$ cat src/rtl/mem_port_arbiter_if.sv
// Two-core data-memory port bundle.
// Requester side : req0/1, we0/1, addr0/1, wdata0/1 in; gnt0/1, rvalid0/1, rdata out.
// Memory side    : mem_en, mem_we, mem_addr, mem_wdata out; mem_rdata in.
// Status         : busy out (access in flight).
// slave modport is the arbiter's view; master is the cores-plus-memory view.
interface mem_port_arbiter_if #(
  parameter int ADDR_W = 20,
  parameter int DATA_W = 32
);
  logic              req0, req1;
  logic              we0, we1;
  logic [ADDR_W-1:0] addr0, addr1;
  logic [DATA_W-1:0] wdata0, wdata1;
  logic              gnt0, gnt1;
  logic              rvalid0, rvalid1;
  logic [DATA_W-1:0] rdata;
  logic              mem_en, mem_we;
  logic [ADDR_W-1:0] mem_addr;
  logic [DATA_W-1:0] mem_wdata;
  logic [DATA_W-1:0] mem_rdata;
  logic              busy;

  modport slave (
    input  req0, req1, we0, we1, addr0, addr1, wdata0, wdata1, mem_rdata,
    output gnt0, gnt1, rvalid0, rvalid1, rdata,
           mem_en, mem_we, mem_addr, mem_wdata, busy
  );

  modport master (
    output req0, req1, we0, we1, addr0, addr1, wdata0, wdata1, mem_rdata,
    input  gnt0, gnt1, rvalid0, rvalid1, rdata,
           mem_en, mem_we, mem_addr, mem_wdata, busy
  );
endinterface

$ cat src/rtl/mem_port_arbiter.sv
// Round-robin arbiter sharing one single-port synchronous data memory
// between the MEM stages of two cores. All outputs are registered.
// Ports:
//   clk  - single clock, rising edge
//   rst  - synchronous active-high reset
//   bus  - mem_port_arbiter_if.slave: request/grant/read-return for both
//          cores, memory command/data, busy status
//
// state | meaning
// IDLE  | no access in flight; arbitrate and capture the winner's request
// ISSUE | memory command on the bus for one cycle, winner's gnt high
// WAIT  | read data arriving from memory; load rdata, rvalid next cycle
module mem_port_arbiter #(
  parameter int ADDR_W = 20,
  parameter int DATA_W = 32
) (
  input logic            clk,
  input logic            rst,
  mem_port_arbiter_if.slave bus
);

  typedef enum logic [1:0] {
    IDLE  = 2'd0,
    ISSUE = 2'd1,
    WAIT  = 2'd2
  } state_t;

  state_t            state_q, state_d;
  logic              prio_q, prio_d;
  logic              win_q, win_d;
  logic              gnt0_q, gnt0_d, gnt1_q, gnt1_d;
  logic              rvalid0_q, rvalid0_d, rvalid1_q, rvalid1_d;
  logic [DATA_W-1:0] rdata_q, rdata_d;
  logic              mem_en_q, mem_en_d, mem_we_q, mem_we_d;
  logic [ADDR_W-1:0] mem_addr_q, mem_addr_d;
  logic [DATA_W-1:0] mem_wdata_q, mem_wdata_d;
  logic              busy_q, busy_d;
  logic              pick1;

  always_comb begin
    state_d     = state_q;
    prio_d      = prio_q;
    win_d       = win_q;
    gnt0_d      = 1'b0;
    gnt1_d      = 1'b0;
    rvalid0_d   = 1'b0;
    rvalid1_d   = 1'b0;
    rdata_d     = rdata_q;
    mem_en_d    = 1'b0;
    mem_we_d    = 1'b0;
    mem_addr_d  = mem_addr_q;
    mem_wdata_d = mem_wdata_q;
    // core 1 wins when it is the only requester or holds priority
    pick1       = bus.req1 & (~bus.req0 | prio_q);

    case (state_q)
      IDLE: begin
        if (bus.req0 | bus.req1) begin
          win_d       = pick1;
          prio_d      = ~pick1;
          gnt0_d      = ~pick1;
          gnt1_d      = pick1;
          mem_en_d    = 1'b1;
          mem_we_d    = pick1 ? bus.we1 : bus.we0;
          mem_addr_d  = pick1 ? bus.addr1 : bus.addr0;
          mem_wdata_d = pick1 ? bus.wdata1 : bus.wdata0;
          state_d     = ISSUE;
        end
      end
      ISSUE: begin
        // mem_we_q still holds the captured direction during ISSUE
        state_d = mem_we_q ? IDLE : WAIT;
      end
      WAIT: begin
        rdata_d   = bus.mem_rdata;
        rvalid0_d = ~win_q;
        rvalid1_d = win_q;
        state_d   = IDLE;
      end
      default: state_d = IDLE;
    endcase

    busy_d = (state_d != IDLE);
  end

  always_ff @(posedge clk) begin
    if (rst) begin
      state_q     <= IDLE;
      prio_q      <= 1'b0;
      win_q       <= 1'b0;
      gnt0_q      <= 1'b0;
      gnt1_q      <= 1'b0;
      rvalid0_q   <= 1'b0;
      rvalid1_q   <= 1'b0;
      rdata_q     <= '0;
      mem_en_q    <= 1'b0;
      mem_we_q    <= 1'b0;
      mem_addr_q  <= '0;
      mem_wdata_q <= '0;
      busy_q      <= 1'b0;
    end else begin
      state_q     <= state_d;
      prio_q      <= prio_d;
      win_q       <= win_d;
      gnt0_q      <= gnt0_d;
      gnt1_q      <= gnt1_d;
      rvalid0_q   <= rvalid0_d;
      rvalid1_q   <= rvalid1_d;
      rdata_q     <= rdata_d;
      mem_en_q    <= mem_en_d;
      mem_we_q    <= mem_we_d;
      mem_addr_q  <= mem_addr_d;
      mem_wdata_q <= mem_wdata_d;
      busy_q      <= busy_d;
    end
  end

  assign bus.gnt0      = gnt0_q;
  assign bus.gnt1      = gnt1_q;
  assign bus.rvalid0   = rvalid0_q;
  assign bus.rvalid1   = rvalid1_q;
  assign bus.rdata     = rdata_q;
  assign bus.mem_en    = mem_en_q;
  assign bus.mem_we    = mem_we_q;
  assign bus.mem_addr  = mem_addr_q;
  assign bus.mem_wdata = mem_wdata_q;
  assign bus.busy      = busy_q;

endmodule
$ cat src/flat_wrapper.sv
// flat-port wrapper written by rule: the top's interface ports become plain ports
module mem_port_arbiter_flat 
#(
  parameter int ADDR_W = 20,
  parameter int DATA_W = 32
)
  (clk, rst, bus_req0, bus_req1, bus_we0, bus_we1, bus_addr0, bus_addr1, bus_wdata0, bus_wdata1, bus_mem_rdata, bus_gnt0, bus_gnt1, bus_rvalid0, bus_rvalid1, bus_rdata, bus_mem_en, bus_mem_we, bus_mem_addr, bus_mem_wdata, bus_busy);
  mem_port_arbiter_if #(.ADDR_W(ADDR_W), .DATA_W(DATA_W)) bus_i ();
  input logic clk;
  input logic rst;
  input wire logic [$bits(bus_i.req0)-1:0] bus_req0;
  input wire logic [$bits(bus_i.req1)-1:0] bus_req1;
  input wire logic [$bits(bus_i.we0)-1:0] bus_we0;
  input wire logic [$bits(bus_i.we1)-1:0] bus_we1;
  input wire logic [$bits(bus_i.addr0)-1:0] bus_addr0;
  input wire logic [$bits(bus_i.addr1)-1:0] bus_addr1;
  input wire logic [$bits(bus_i.wdata0)-1:0] bus_wdata0;
  input wire logic [$bits(bus_i.wdata1)-1:0] bus_wdata1;
  input wire logic [$bits(bus_i.mem_rdata)-1:0] bus_mem_rdata;
  output wire logic [$bits(bus_i.gnt0)-1:0] bus_gnt0;
  output wire logic [$bits(bus_i.gnt1)-1:0] bus_gnt1;
  output wire logic [$bits(bus_i.rvalid0)-1:0] bus_rvalid0;
  output wire logic [$bits(bus_i.rvalid1)-1:0] bus_rvalid1;
  output wire logic [$bits(bus_i.rdata)-1:0] bus_rdata;
  output wire logic [$bits(bus_i.mem_en)-1:0] bus_mem_en;
  output wire logic [$bits(bus_i.mem_we)-1:0] bus_mem_we;
  output wire logic [$bits(bus_i.mem_addr)-1:0] bus_mem_addr;
  output wire logic [$bits(bus_i.mem_wdata)-1:0] bus_mem_wdata;
  output wire logic [$bits(bus_i.busy)-1:0] bus_busy;
  assign bus_i.req0 = bus_req0;
  assign bus_i.req1 = bus_req1;
  assign bus_i.we0 = bus_we0;
  assign bus_i.we1 = bus_we1;
  assign bus_i.addr0 = bus_addr0;
  assign bus_i.addr1 = bus_addr1;
  assign bus_i.wdata0 = bus_wdata0;
  assign bus_i.wdata1 = bus_wdata1;
  assign bus_i.mem_rdata = bus_mem_rdata;
  assign bus_gnt0 = bus_i.gnt0;
  assign bus_gnt1 = bus_i.gnt1;
  assign bus_rvalid0 = bus_i.rvalid0;
  assign bus_rvalid1 = bus_i.rvalid1;
  assign bus_rdata = bus_i.rdata;
  assign bus_mem_en = bus_i.mem_en;
  assign bus_mem_we = bus_i.mem_we;
  assign bus_mem_addr = bus_i.mem_addr;
  assign bus_mem_wdata = bus_i.mem_wdata;
  assign bus_busy = bus_i.busy;
  mem_port_arbiter #(.ADDR_W(ADDR_W), .DATA_W(DATA_W)) u_core (.clk(clk), .rst(rst), .bus(bus_i));
endmodule
$ cat config.mk
export PLATFORM = asap7
export DESIGN_NAME = mem_port_arbiter_flat
export DESIGN_NICKNAME = d
export VERILOG_FILES = /design/src/rtl/mem_port_arbiter_if.sv /design/src/rtl/mem_port_arbiter.sv /design/src/flat_wrapper.sv
export SDC_FILE = /design/constraint.sdc
export NUM_CORES = 1
export LEC_CHECK = 0
export BUFFER_PORTS_ARGS = -buffer_cell BUFx2_ASAP7_75t_R
export CAP_MARGIN = 10
export CORE_ASPECT_RATIO = 0.8
export CORE_UTILIZATION = 40
export CORNER = BC
export CTS_CLUSTER_DIAMETER = 40
export CTS_CLUSTER_SIZE = 10
export DETAILED_ROUTE_END_ITERATION = 10
export GPL_TIMING_DRIVEN = 0
export PLACE_DENSITY_LB_ADDON = 0.1
export SETUP_SLACK_MARGIN = 50.0
export SLEW_MARGIN = 20
export SYNTH_ARGS = -nofsm -noshare
export SYNTH_HDL_FRONTEND = slang
export SYNTH_SLANG_ARGS = --single-unit
export TNS_END_PERCENT = 100
$ cat constraint.sdc
# times in ps, capacitances in fF
create_clock -name clk -period 315 [get_ports clk]
set_input_delay 63 -clock clk [delete_from_list [all_inputs] [get_ports clk]]
set_output_delay 63 -clock clk [all_outputs]
set_load 0.5 [all_outputs]
# Word-level counts from Yosys, hierarchy flattened
# Cells that the tools add are included.
dict set report classes {
  magnitude_cmp 0
  n_eq_ne 2
  div_mod_pow 0
  n_addsub 0
  muxes 7
  n_reduce_logical 6
  n_bitwise 9
  shifts 0
  multipliers 0
}
# op n
set ops {}
lappend ops {{$mux 32} 1}
lappend ops {{$mux 20} 1}
lappend ops {{$not 1->1} 6}
lappend ops {{$mux 2} 2}
lappend ops {{$pmux 2 s2} 1}
lappend ops {{$reduce_or 2->1} 2}
lappend ops {{$reduce_or 3->1} 1}
lappend ops {{$eq 2x1->1 const B} 1}
lappend ops {{$eq 2x2->1 const B} 1}
lappend ops {{$logic_not 2->1} 1}
lappend ops {{$mux 1} 2}
lappend ops {{$or 1x1->1} 2}
lappend ops {{$reduce_and 2->1} 1}
lappend ops {{$reduce_bool 2->1} 1}
lappend ops {{$and 1x1->1} 1}
dict set report word_totals {
  word_cells 37
  latch_bits 0
  mem_bits_ro 0
  in_bits 142
  out_inout_bits 91
  ram_bits 0
  ff_bits 95
  mem_count 0
}

# Depth between registers and ports, before layout
dict set report logic_depth {
  depth_word 4
  depth_mapped 8
  mapped_depth_nobuf 4
}

# Worst setup path before layout
# No wires, ideal clock.
dict set report synth_path {
  path_type {reg2reg}
  from {reg u_core.state_q[1]}
  to {reg u_core.mem_addr_q[19], in the netlist u_core.bus.mem_addr[19]}
  setup_ps 9.2
  arrival_time_ps 168.4
  path_slack_ps 137.4
  synth_period_minus_slack_ps 177.6
  path_buffers 4
  required_time_ps 305.8
  path_stages_with_launch 9
  path_cell_list {DFFHQNx1 -> BUFx6f -> AND2x4 -> OA211x2 -> BUFx6f -> AND2x4 -> BUFx12f -> BUFx12f -> AO221x1}
}
dict set report synth_via {
  elab_chain_len 2
}
# element line
set synth_rtl {}
lappend synth_rtl {{from (decl)} mem_port_arbiter.sv:28} ;# state_t state_q, state_d;
lappend synth_rtl {{from (signal assigned)} mem_port_arbiter.sv:102} ;# state_q <= state_d;
lappend synth_rtl {{$logic_not 2->1} mem_port_arbiter.sv:56} ;# case (state_q)
lappend synth_rtl {{$reduce_and 2->1 (no line)} --}
lappend synth_rtl {{to (signal assigned)} mem_port_arbiter.sv:112} ;# mem_addr_q <= mem_addr_d;
lappend synth_rtl {{to (decl)} mem_port_arbiter.sv:35} ;# logic [ADDR_W-1:0] mem_addr_q, mem_addr_d;
# No other way between the ends.
# A chain may end at the register's enable or synchronous reset.

# Worst setup path after layout
dict set report layout_path {
  from {reg u_core.state_q[1]}
  to {reg u_core.mem_wdata_q[28], in the netlist u_core.bus.mem_wdata[28]}
}
dict set report layout_via {
  elab_chain_len 2
}
# element line
set layout_rtl {}
lappend layout_rtl {{$logic_not 2->1} mem_port_arbiter.sv:56}
lappend layout_rtl {{$reduce_and 2->1 (no line)} --}
lappend layout_rtl {{to (signal assigned)} mem_port_arbiter.sv:113} ;# mem_wdata_q <= mem_wdata_d;
lappend layout_rtl {{to (decl)} mem_port_arbiter.sv:36} ;# logic [DATA_W-1:0] mem_wdata_q, mem_wdata_d;
# No other way between the ends.

==> results.py <==
metrics = {
    "synthesis": {
        "ys_top_cells_by_count": "99 x INVx1, 95 x DFFHQNx1, 42 x AND2x2",
        "ys_seq_elements": 95,
        "synth.area.top_cells": "DFFHQNx1 50%, INVx1 7.7%, OA211x2 7.3%, AO221x1 7.0%, AND2x2 6.6%",
        "synth.most_common_cell": "INVx1",
        "synth_warnings": 1,
        "synthArstFlopShare_pct": 0,
        "synth.top_cell.area_share_pct": 49.6,
        "syn_inst": 419,
        "synth_largest_area_cell": "DFFHQNx1",
        "synthFlopType": "DFFHQNx1",
        "syn_area_sq_um": 55.9,
        "seq_area_frac_synth_pct": 49.6,
        "ys_types": 21,
        "syn_avg_cell_area_sq_um": 0.133,
        "syn_nets": 561,
    },
    "pwr": {
        "leakage_nw": 47.9,
        "p_int_w": 0.000790,
        "switchingPower_w": 0.000262,
        "p_clk_share_pct": 29.1,
        "switching_share_pct": 24.9,
        "power_density_mw_per_mm2": 13700,
        "power_frac_comb_pct": 21.3,
        "peakVddDrop_v": 0.00570,
        "power_frac_seq_pct": 49.6,
    },
    "worst_setup_path": {
        "endpoint_kind": "flop",
        "cp-start-kind": "flop",
        "r2r_cells": 8,
        "crit_fanout": 10,
        "critPathRequiredTime_ps": 363,
        "reg2reg_slack_ps": 128,
        "worstSetupPathType": "reg -> reg",
        "arrival_ps": 235,
    },
    "drt": {
        "vias_per_cell": 6.45,
        "wirelength_um": 1470,
        "wl_per_cell_um": 1.98,
        "drtIter0Drc": 166,
        "drc_errors": 0,
        "num_vias": 4795,
        "antenna_left": 0,
        "first_pass_iters": 4,
    },
    "global_routing": {
        "grt_pass1_wl_um": 2260,
        "grt_usage_pct": 9.28,
        "grt_max_degree": 16,
        "grtUsagem3_pct": 15.5,
        "grt_overflow": 0,
        "grtUsagem2_pct": 19.7,
        "m4_usage_pct": 6.06,
        "grt_pass1_vias": 4775,
        "top_usage_layer": "M2",
    },
    "sta": {
        "fin_tns_setup_ps": 0,
        "slew_headroom_pct": 88.1,
        "maxSlewViolCount": 0,
        "rsz0062_at_grt": "no",
        "hold_viol_final": 0,
        "max_freq_mhz": 5360,
        "tightest_slew_ps": 38.0,
        "fin_crit_ps": 187,
        "timing.final.crit_share_pct": 59.3,
        "finalSetupViolations": 0,
        "finClkSkew_ps": 3.88,
        "layout_setup_ws_ps": 128,
    },
    "clock_tree": {
        "clockBufferDepth": 2,
        "cts_sinks": 95,
        "cts_tree": "done",
        "cts_resized": 0,
        "clk_latency_ps": 50,
        "numCtsBuffers": 9,
        "clockRootBuffer": "BUFx4",
        "ctsHtreeMaxLevel": 3,
        "postCtsSetupBuffers": 0,
        "clk_pin_slew_ps": 22,
        "hold_buffers": 0,
    },
    "outcome": {
        "status": "completed",
    },
    "layout": {
        "drive_above_1_share_pct": 56.2,
        "nets": 804,
        "syn_to_final_growth_pct": 37.9,
        "ff_latch_area_sq_um": 27.7,
        "multi_input_area_sq_um": 20.9,
        "fill_cells": 750,
        "antenna_cells": 0,
    },
    "hold_path": {
        "hold_depth": 2,
        "min_path_type": "in -> reg",
    },
    "placed_design": {
        "post-place-ws_ps": 114,
        "gp_congestion": 0.557,
        "dp_hpwl_um": 1170,
        "portBuffers": 232,
    },
    "floorplanning": {
        "die_area_sq_um": 191,
        "die_width_um": 15.2,
        "coreArea_sq_um": 135,
        "ioPinCount": 233,
        "row_count": 38,
        "initial_core_util_pct": 41.3,
        "die_h_um": 12.6,
    },
    "flow_run": {
        "drv_cap": 0,
    },
}
## path summary, 6_finish.rpt
check                                  startpoint                        to
worst max-delay path            u_core.state_q[1]  u_core.bus.mem_wdata[28]
worst min register to register       u_core.win_q        u_core.bus.rvalid0
worst max register to register  u_core.state_q[1]  u_core.bus.mem_wdata[28]
worst min-delay path                      bus_we0         u_core.bus.mem_we
## routing by layer
metal  wire [um]  part of all wire (%)  vias to the layer above
M7             0                     0                        -
M4           211                    14                      144
M1             -                     -                     1902
M3           581                    39                      390
M5           135                   9.2                        2
M6             0                     0                        0
M2           545                    37                     2357
## power groups by stage
stage                     clock [W]  combinational [W]  sequential [W]
final                      0.000306           0.000224        0.000522
after global routing       0.000326           0.000236        0.000523
after CTS                  0.000312           0.000226        0.000522
after detailed placement          0           0.000225        0.000540
after global placement            0           0.000223        0.000540
after floorplan                   0           0.000128        0.000539
## kinds of logic after synthesis
family,after synthesis,synth area share [%]
buf+inv,132,13.0
compound gates,109,24.2
flops,95,49.6
simple gates,83,13.2
## state kept, by name, indices dropped and copies added, names as in the netlist
register	cells
u_core.bus.busy	1
u_core.bus.gnt0	1
u_core.bus.gnt1	1
u_core.bus.mem_addr	20
u_core.bus.mem_en	1
u_core.bus.mem_wdata	32
u_core.bus.mem_we	1
u_core.bus.rdata	32
u_core.bus.rvalid0	1
u_core.bus.rvalid1	1
u_core.prio_q	1
u_core.state_q	2
u_core.win_q	1
## cell usage in the layout (no fill, tap or decap)
cell and instances:
BUFx4f 1, AO32x1 13, NOR2x1 1, AO222x2 7
INVx5 1, OR3x1 33, BUFx12 1, BUFx2 260
AND2x4 2, OR2x2 2, AND3x1 2, BUFx24 1
BUFx12f 2, BUFx3 2, AO21x1 14, AND2x2 42
AO221x1 27, AO22x1 6, BUFx6f 2, OA21x2 6
DFFHQNx1 95, OA211x2 35, OAI21x1 1, BUFx4 9
INVx1 99, INVx3 2, AND4x1 1
## worst max-delay path: stages (launching register included)
cell	delay (ps)
DFFHQNx1	40
BUFx6f	18
AND2x4	15
OA211x2	28
BUFx6f	16
AND2x4	16
BUFx12f	14
BUFx12f	14
AO221x1	22
## cell type report
| class | instances | area share, % |
|---|---|---|
| Timing Repair Buffer | 232 | 22.0 |
| Inverter | 99 | 5.62 |
| Buffer | 33 | 3.84 |
| Tap cell | 76 | 2.88 |
| Clock inverter | 3 | 0.322 |
| Multi-Input combinational cell | 192 | 27.1 |
| Sequential cell | 95 | 36.0 |
| Clock buffer | 13 | 2.31 |
## through the flow
stage / power [W] / instance area, sq um / util [%] / instances / hold WS [ps]
6_report: 0.00105 / 77.0 / 57.0 / 743 / 23.2
5_1_grt: 0.00108 / 77.0 / 57.0 / 743 / 19.9
4_1_cts: 0.00106 / 77.0 / 57.0 / 743 / 22.6
3_5_place_dp: 0.000765 / 75.0 / 55.5 / 727 / 39.8
3_3_place_gp: 0.000763 / 75.0 / 55.5 / 727 / 39.5
2_1_floorplan: 0.000667 / 55.9 / - / 419 / 37.7
Power figures use the tool's default switching activity.
